[src/rtl/wave_seq_ctrl.sv]
// -----------------------------------------------------------------------------
// wave_seq_ctrl
// Drives a wave generator through a programmable table of segments. Each
// segment has a wave type code and a dwell count. A run resets the generator,
// issues the segment's command, dwells, then advances. At the last segment it
// either wraps (loop) or finishes with a one-cycle done pulse.
//
// Ports
//   clk            system clock, rising edge
//   rst            synchronous active-high reset (clears table too)
//   cfg_we         table write strobe (honoured only while idle)
//   cfg_addr       table entry index
//   cfg_wave_type  wave type code for the entry
//   cfg_dwell      dwell count for the entry
//   last_seg       final segment index, captured on an accepted start
//   loop           repeat forever, captured on an accepted start
//   start          single-cycle run request
//   stop           abort request
//   busy           sequence running
//   done           one-cycle pulse at normal completion
//   cur_seg        active segment index
//   wg_rst         wave generator reset
//   wg_en          wave generator enable
//   wg_cmd_rdy     wave generator command-ready strobe
//   wg_wave_type   wave type code to the generator (held between commands)
// -----------------------------------------------------------------------------
module wave_seq_ctrl #(
  parameter int NUM_SEG = 4,
  parameter int DWELL_W = 16,
  localparam int SEG_W  = (NUM_SEG > 1) ? $clog2(NUM_SEG) : 1
) (
  input  logic               clk,
  input  logic               rst,
  input  logic               cfg_we,
  input  logic [SEG_W-1:0]   cfg_addr,
  input  logic [7:0]         cfg_wave_type,
  input  logic [DWELL_W-1:0] cfg_dwell,
  input  logic [SEG_W-1:0]   last_seg,
  input  logic               loop,
  input  logic               start,
  input  logic               stop,
  output logic               busy,
  output logic               done,
  output logic [SEG_W-1:0]   cur_seg,
  output logic               wg_rst,
  output logic               wg_en,
  output logic               wg_cmd_rdy,
  output logic [7:0]         wg_wave_type
);

  typedef enum logic [2:0] {
    IDLE,
    WG_RST,
    CMD,
    DWELL,
    NEXT
  } state_t;

  state_t state;
  state_t next_state;

  logic [7:0]         type_tbl  [NUM_SEG];
  logic [DWELL_W-1:0] dwell_tbl [NUM_SEG];

  logic [DWELL_W-1:0] dwell_cnt;
  logic [SEG_W-1:0]   last_q;
  logic               loop_q;
  logic               at_last;
  logic               seq_end;

  assign at_last = (cur_seg == last_q);
  assign seq_end = at_last && !loop_q;

  // State register.
  always_ff @(posedge clk) begin
    if (rst) begin
      state <= IDLE;
    end else begin
      state <= next_state;
    end
  end

  // Next-state logic. stop overrides every transition out of a running state.
  always_comb begin
    next_state = state;
    if (state != IDLE && stop) begin
      next_state = IDLE;
    end else begin
      case (state)
        IDLE:    if (start && !stop) next_state = WG_RST;
        WG_RST:  next_state = CMD;
        CMD:     next_state = DWELL;
        DWELL:   if (dwell_cnt == '0) next_state = NEXT;
        NEXT:    next_state = seq_end ? IDLE : WG_RST;
        default: next_state = IDLE;
      endcase
    end
  end

  // Sequence table; writes are accepted only while idle so a run sees a
  // frozen table.
  always_ff @(posedge clk) begin
    if (rst) begin
      for (int i = 0; i < NUM_SEG; i++) begin
        type_tbl[i]  <= '0;
        dwell_tbl[i] <= '0;
      end
    end else if (cfg_we && state == IDLE) begin
      type_tbl[cfg_addr]  <= cfg_wave_type;
      dwell_tbl[cfg_addr] <= cfg_dwell;
    end
  end

  // Outputs are registered from next_state so each one is high in exactly the
  // cycle its state is occupied. done is decided on entry to NEXT, when
  // cur_seg still names the segment that just finished.
  always_ff @(posedge clk) begin
    if (rst) begin
      busy         <= 1'b0;
      wg_en        <= 1'b0;
      wg_rst       <= 1'b0;
      wg_cmd_rdy   <= 1'b0;
      done         <= 1'b0;
      wg_wave_type <= '0;
      cur_seg      <= '0;
      last_q       <= '0;
      loop_q       <= 1'b0;
      dwell_cnt    <= '0;
    end else begin
      busy       <= (next_state != IDLE);
      wg_en      <= (next_state != IDLE);
      wg_rst     <= (next_state == WG_RST);
      wg_cmd_rdy <= (next_state == CMD);
      done       <= (next_state == NEXT) && seq_end;

      if (state == IDLE && next_state == WG_RST) begin
        cur_seg <= '0;
        last_q  <= last_seg;
        loop_q  <= loop;
      end else if (state == NEXT && next_state == WG_RST) begin
        cur_seg <= at_last ? '0 : cur_seg + SEG_W'(1);
      end

      if (next_state == CMD) begin
        wg_wave_type <= type_tbl[cur_seg];
      end

      // Counter holds dwell in the first DWELL cycle and counts down to zero,
      // giving dwell+1 DWELL cycles; it never decrements past zero.
      if (state == CMD) begin
        dwell_cnt <= dwell_tbl[cur_seg];
      end else if (state == DWELL && dwell_cnt != '0) begin
        dwell_cnt <= dwell_cnt - DWELL_W'(1);
      end
    end
  end

endmodule

[config.mk]
export PLATFORM = asap7
export DESIGN_NAME = wave_seq_ctrl
export DESIGN_NICKNAME = d
export VERILOG_FILES = /design/src/rtl/wave_seq_ctrl.sv
export SDC_FILE = /design/constraint.sdc
export NUM_CORES = 1
export LEC_CHECK = 0
export ABC_AREA = 1
export BUFFER_PORTS_ARGS = -buffer_cell BUFx2_ASAP7_75t_R
export CAP_MARGIN = 10
export CORE_MARGIN = 1
export CORE_UTILIZATION = 45
export CORNER = TC
export CTS_CLUSTER_DIAMETER = 25
export DETAILED_ROUTE_END_ITERATION = 8
export PLACE_DENSITY = 0.72
export SYNTH_ARGS = -nofsm -noshare
export SYNTH_HDL_FRONTEND = slang
export SYNTH_SLANG_ARGS = --single-unit
[constraint.sdc]
# times in ps, capacitances in fF
create_clock -name clk -period 390 [get_ports clk]
set_input_delay 78 -clock clk [delete_from_list [all_inputs] [get_ports clk]]
set_output_delay 78 -clock clk [all_outputs]
set_load 5 [all_outputs]
==> impl_metrics.yaml, run 1 <==
cts:
  postCtsSetupBuffers: 0
  clock-sinks: 134
  clk_pin_slew_ps: 15
  cts_hold_buf: 0
  clock_latency_ps: 84
  cts_max_level: 4
  clk_path_buf_depth: 2
  root_buffer: "BUFx4"
  tritoncts: "done"
  cts.repair.resized: 0
  cts_made_buffers: 17
flow_run:
  cap_violations: 0
final_layout:
  final_cell_area_um2: 102
  area_growth_pct: 10.6
  drive_above_1_share: 0.222
  nNetsFinal: 737
  nFillCells: 987
  insertedDiodeCount: 0
run_status:
  status: "completed"
logic_synthesis:
  synth_seq_cells: 134
  syn_area_um2: 92.0
  synth_top_area_cell: "DFFHQNx1"
  avgSynthCellArea_um2: 0.139
  synthArstFlopShare: 0
  ys_top_cells_by_count: "DFFHQNx1, AO21x1, INVx1, OAI22x1, NAND2x1"
  netlist_instances: 664
  yosys-top-cells-area: "DFFHQNx1, OAI22x1, AO21x1"
  yosys.cell_count.top_type: "DFFHQNx1"
  synth-main-ff-cell: "DFFHQNx1"
  syn_nets: 698
  yosys_warnings: 1
  ys_types: 33
  seq_area_frac_synth: 0.425
  yosysTopAreaCellShare: 0.425
worst_hold_path:
  hold_end: "dwell_tbl[3][2]$_DFFE_PP_"
  min_path_cells: 2
  hold_start: "cfg_dwell[2]"
  hold_class: "in2reg"
timing:
  fin_crit_sh: 0.898
  setup_tns_ps: 0
  final_period_minus_worst_setup_slack_ps: 350
  fmax_mhz: 2850
  tightest_slew_ps: 196
  finalHoldViolations: 0
  setup_violations: 0
  slew_viol_final: 0
  max_slew_margin: 0.386
  clock_skew_ps: 5.61
  holdWs_ps: 16.7
  rsz0062_at_grt: "no"
placement:
  place_area_um2: 95.8
  dp_hpwl_mm: 1.17
  io_buffer_count: 48
  gp_congestion: 0.576
drt:
  drtIter0Drc: 70
  first_pass_iters: 3
  totalWireLength_mm: 1.78
  drt-m2-wl_um: 698
  routedWlPerCell_um: 2.17
  vias: 5927
  drc: 0
  viasPerCell: 7.23
  dr_wl_m3_um: 879
  m4_length_um: 156
  antenna_left: 0
critical_path:
  cp_max_fo: 19
  reg2reg_slack_ps: 74
  timing.rr.start: "state[1]$_SDFF_PP0_"
  worst_setup_path_start_kind: "flop"
  worstSetupEndpointType: "output port"
  crit_start: "cur_seg[0]$_SDFFE_PP0P_"
  critical_path_class: "reg2out"
  worstPathRequired_ps: 312
  r2r_cells: 6
  cp.arrival_ps: 272
  r2r_end: "dwell_tbl[0][9]$_SDFFCE_PN0P_"
die:
  dieHeight_um: 16.3
  design.die.area_um2: 266
  start_util: 0.460
  core_region_area_um2: 200
  fp.dieW_um: 16.3
  io_pins: 49
  fp-row-count: 52
power:
  ir_worst_vdd_uv: 3400
  powerDensity_nw_per_um2: 9960
  power.leakage_nw: 91.5
global_route:
  grt_pass1_vias: 5650
  grt_usage: 0.0842
  grt_remaining_overflow: 0
  grt_max_degree: 26
  grt_pass1_wl_mm: 2.83
[sequential cells by signal, summed over array words and instances, names as in the netlist, 2 cells and up, named ones only]
name          count
dwell_cnt        16
state             3
last_q            2
wg_wave_type      8
cur_seg           2
dwell_tbl        64
type_tbl         32
[cell families after synthesis]
kind of cell,share of synthesized area
and+or+nand+nor,0.142
DFF,0.425
xor gates and xnor gates,0.00872
AOI/OAI and AO/OA,0.336
buffers and inverters,0.0889
[per-layer routing]
metal	global-route usage	part of all wire
M6	0	0
M4	0.0296	0.088
M3	0.171	0.49
M7	0	0
M2	0.188	0.39
M5	0.0220	0.024
[layout make-up]
| cell class | instances | area, um^2 | area share |
|---|---|---|---|
| clock buffer | 26 | 5.42 | 0.0533 |
| clock inverter | 6 | 0.539 | 0.00530 |
| inverter | 90 | 3.98 | 0.0391 |
| multi-input combinational | 395 | 44.7 | 0.440 |
| sequential | 134 | 39.1 | 0.384 |
| tap | 104 | 3.03 | 0.0298 |
| timing repair buffer | 65 | 4.99 | 0.0490 |
[cell usage in the layout (no fill, tap or decap), drive strengths merged, types with 2 or more instances in the layout]
cell type	Yosys	layout
AND3	13	13
AOI21	32	32
OA21	15	15
OAI22	72	72
AND2	16	16
NAND2	44	44
INV	90	96
NOR2	27	27
XNOR2	4	4
BUF	45	91
OR2	2	2
OA211	4	4
NAND3	10	10
DFFHQN	134	134
OAI21	27	27
AO21	91	91
AO22	24	24
OR3	8	8
[report_power, final]
group	internal, mW	switching (mW)
clock network	0.295	0.172
registers	0.429	0.0106
logic	0.0402	0.0669
total	0.764	0.249
[through the flow]
step                      worst slack (ps)  cells  utilization  total power [mW]
final                                 39.7    820        0.509              1.01
after global routing                  27.9    820        0.509              1.04
after CTS                             37.3    820        0.509              1.02
after detailed placement              61.2    788        0.479             0.559
after global placement                70.5    788        0.479             0.558
after floorplan                        111    664            -             0.546
[worst max path at each step]
stage,depth (start not counted),slack (ps),to
3_3_place_gp,9,71,flop
4_1_cts,2,37,cur_seg[0]
2_1_floorplan,9,111,flop
3_5_place_dp,9,61,flop
5_1_grt,2,28,cur_seg[0]
6_report,2,40,cur_seg[0]
[worst max-delay path, stage by stage (launching register included)]
cell	delay, ps
DFFHQNx1	62
INVx1	73
BUFx2	51
Power figures use the tool's default switching activity.
==> run 2: changes to the inputs <==
Clock period 390 ps to 345 ps, I/O delays scaled along.
==> run 2 against run 1 <==
  * Hold slack lost 11 ps
  * Total power grew 14%
  * First-iteration DRC count grew 7.1%
  * Final cell count grew 1.2%
  * Critical path depth grew 1
  * Combinational power grew 17%
  * Largest power group unchanged
==> impl_metrics.yaml, run 2 (synthesized netlist as in run 1, its figures left out) <==
drt:
  totalWireLength_mm: 1.78
  vias: 6078
  routedWlPerCell_um: 2.14
  drc: 0
  drtIter0Drc: 75
  viasPerCell: 7.32
  antenna_left: 0
  first_pass_iters: 4
timing:
  tightest_slew_ps: 118
  slew_viol_final: 0
  final_period_minus_worst_setup_slack_ps: 319
  rsz0062_at_grt: "no"
  fmax_mhz: 3130
  fin_crit_sh: 0.925
  max_slew_margin: 0.633
  setup_violations: 0
  clock_skew_ps: 7.65
  setup_tns_ps: 0
  finalHoldViolations: 0
final_layout:
  reg.largest.list: "dwell_tbl (64), type_tbl (32), dwell_cnt (16)"
  drive_above_1_share: 0.234
  area_growth_pct: 12.7
  multiInputGateArea_um2: 44.7
  final_cell_mix: "DFFHQNx1, AO21x1, INVx1"
  largest_reg_flops: 64
  max_flop_register: "dwell_tbl"
  post-route-util: 0.518
  nFillCells: 935
  final_common_cell: "DFFHQNx1"
  seqCellArea_um2: 39.1
  insertedDiodeCount: 0
  finalNonFillerCells: 830
  nNetsFinal: 747
cts:
  clk_path_buf_depth: 2
  cts.repair.resized: 0
  postCtsSetupBuffers: 0
  clock_latency_ps: 86
  tritoncts: "done"
  clock-sinks: 134
  cts_max_level: 4
  cts_hold_buf: 0
  cts_made_buffers: 17
  root_buffer: "BUFx4"
  clk_pin_slew_ps: 16
global_route:
  grt_pass1_vias: 5816
  grt_remaining_overflow: 0
  grt_usage: 0.0853
  grt_pass1_wl_mm: 2.87
  grt_max_degree: 26
die:
  dieHeight_um: 16.3
  design.die.area_um2: 266
  io_pins: 49
  fp-row-count: 52
  core_region_area_um2: 200
  start_util: 0.460
  fp.dieW_um: 16.3
power:
  power.leakage_nw: 93.7
  powerDensity_nw_per_um2: 11100
  ir_worst_vdd_uv: 4730
critical_path:
  worst_setup_path_start_kind: "flop"
  worstPathRequired_ps: 276
  cp_max_fo: 10
  cp.arrival_ps: 250
  worstSetupEndpointType: "output port"
  critical_path_class: "reg2out"
placement:
  io_buffer_count: 48
  place_inst: 798
  gp_congestion: 0.555
  dp_hpwl_mm: 1.23
run_status:
  status: "completed"
worst_hold_path:
  hold_class: "in2reg"
flow_run:
  cap_violations: 0
[run 2: changes by cell type in the layout (fill, tap and decap cells not counted), moves of 3 or more]
cell / delta
BUFx4f: -4
CKINVDCx5p33: +3
BUFx6f: +6
BUFx3: +4
[run 2: worst paths after layout]
check                                              startpoint                       endpoint  slack [ps]  cells past startpoint
worst min-delay path                            cfg_dwell[15]     dwell_tbl[3][15]$_DFFE_PP_           6                      2
worst max register to register      dwell_cnt[0]$_SDFFE_PP0P_   wg_wave_type[1]$_SDFFE_PP0P_          33                      9
worst max-delay path                  cur_seg[1]$_SDFFE_PP0P_                     cur_seg[1]          26                      3
worst min register to register  dwell_tbl[1][9]$_SDFFCE_PN0P_  dwell_tbl[1][9]$_SDFFCE_PN0P_          51                      1
[run 2: worst max-delay path, stage by stage (launching register included)]
cell,delay [ps]
DFFHQNx1,59
BUFx3,34
INVx2,29
BUFx2,37
[run 2: metal layers]
layer	GRT usage	wire length, um
M7	0	0
M3	0.178	895
M2	0.190	674
M6	0	0
M4	0.0246	161
M5	0.0222	49
[run 2: layout make-up]
type,count,share of cell area
Clock buffer,21,0.0471
Clock inverter,11,0.0170
Inverter,90,0.0385
Multi-Input combinational cell,395,0.431
Sequential cell,134,0.377
Tap cell,104,0.0292
Timing Repair Buffer,75,0.0599
[run 2: through the flow]
step | power, mW | area [um^2] | hold slack [ps] | setup slack [ps]
CTS | 1.16 | 104 | 5.42 | 2.51
global placement | 0.635 | 97.0 | 50.2 | 47.3
floorplan | 0.617 | 92.0 | 49.0 | 66.7
global route | 1.18 | 104 | 1.68 | 18.2
detailed placement | 0.636 | 97.0 | 50.5 | 40.6
finish | 1.16 | 104 | 5.93 | 26.0
[run 2: where the power goes]
| part | internal (mW) | switching, mW | leakage [nW] |
|---|---|---|---|
| Sequential | 0.484 | 0.0120 | 29.6 |
| Clock | 0.321 | 0.213 | 8.91 |
| Combinational | 0.0488 | 0.0764 | 55.2 |
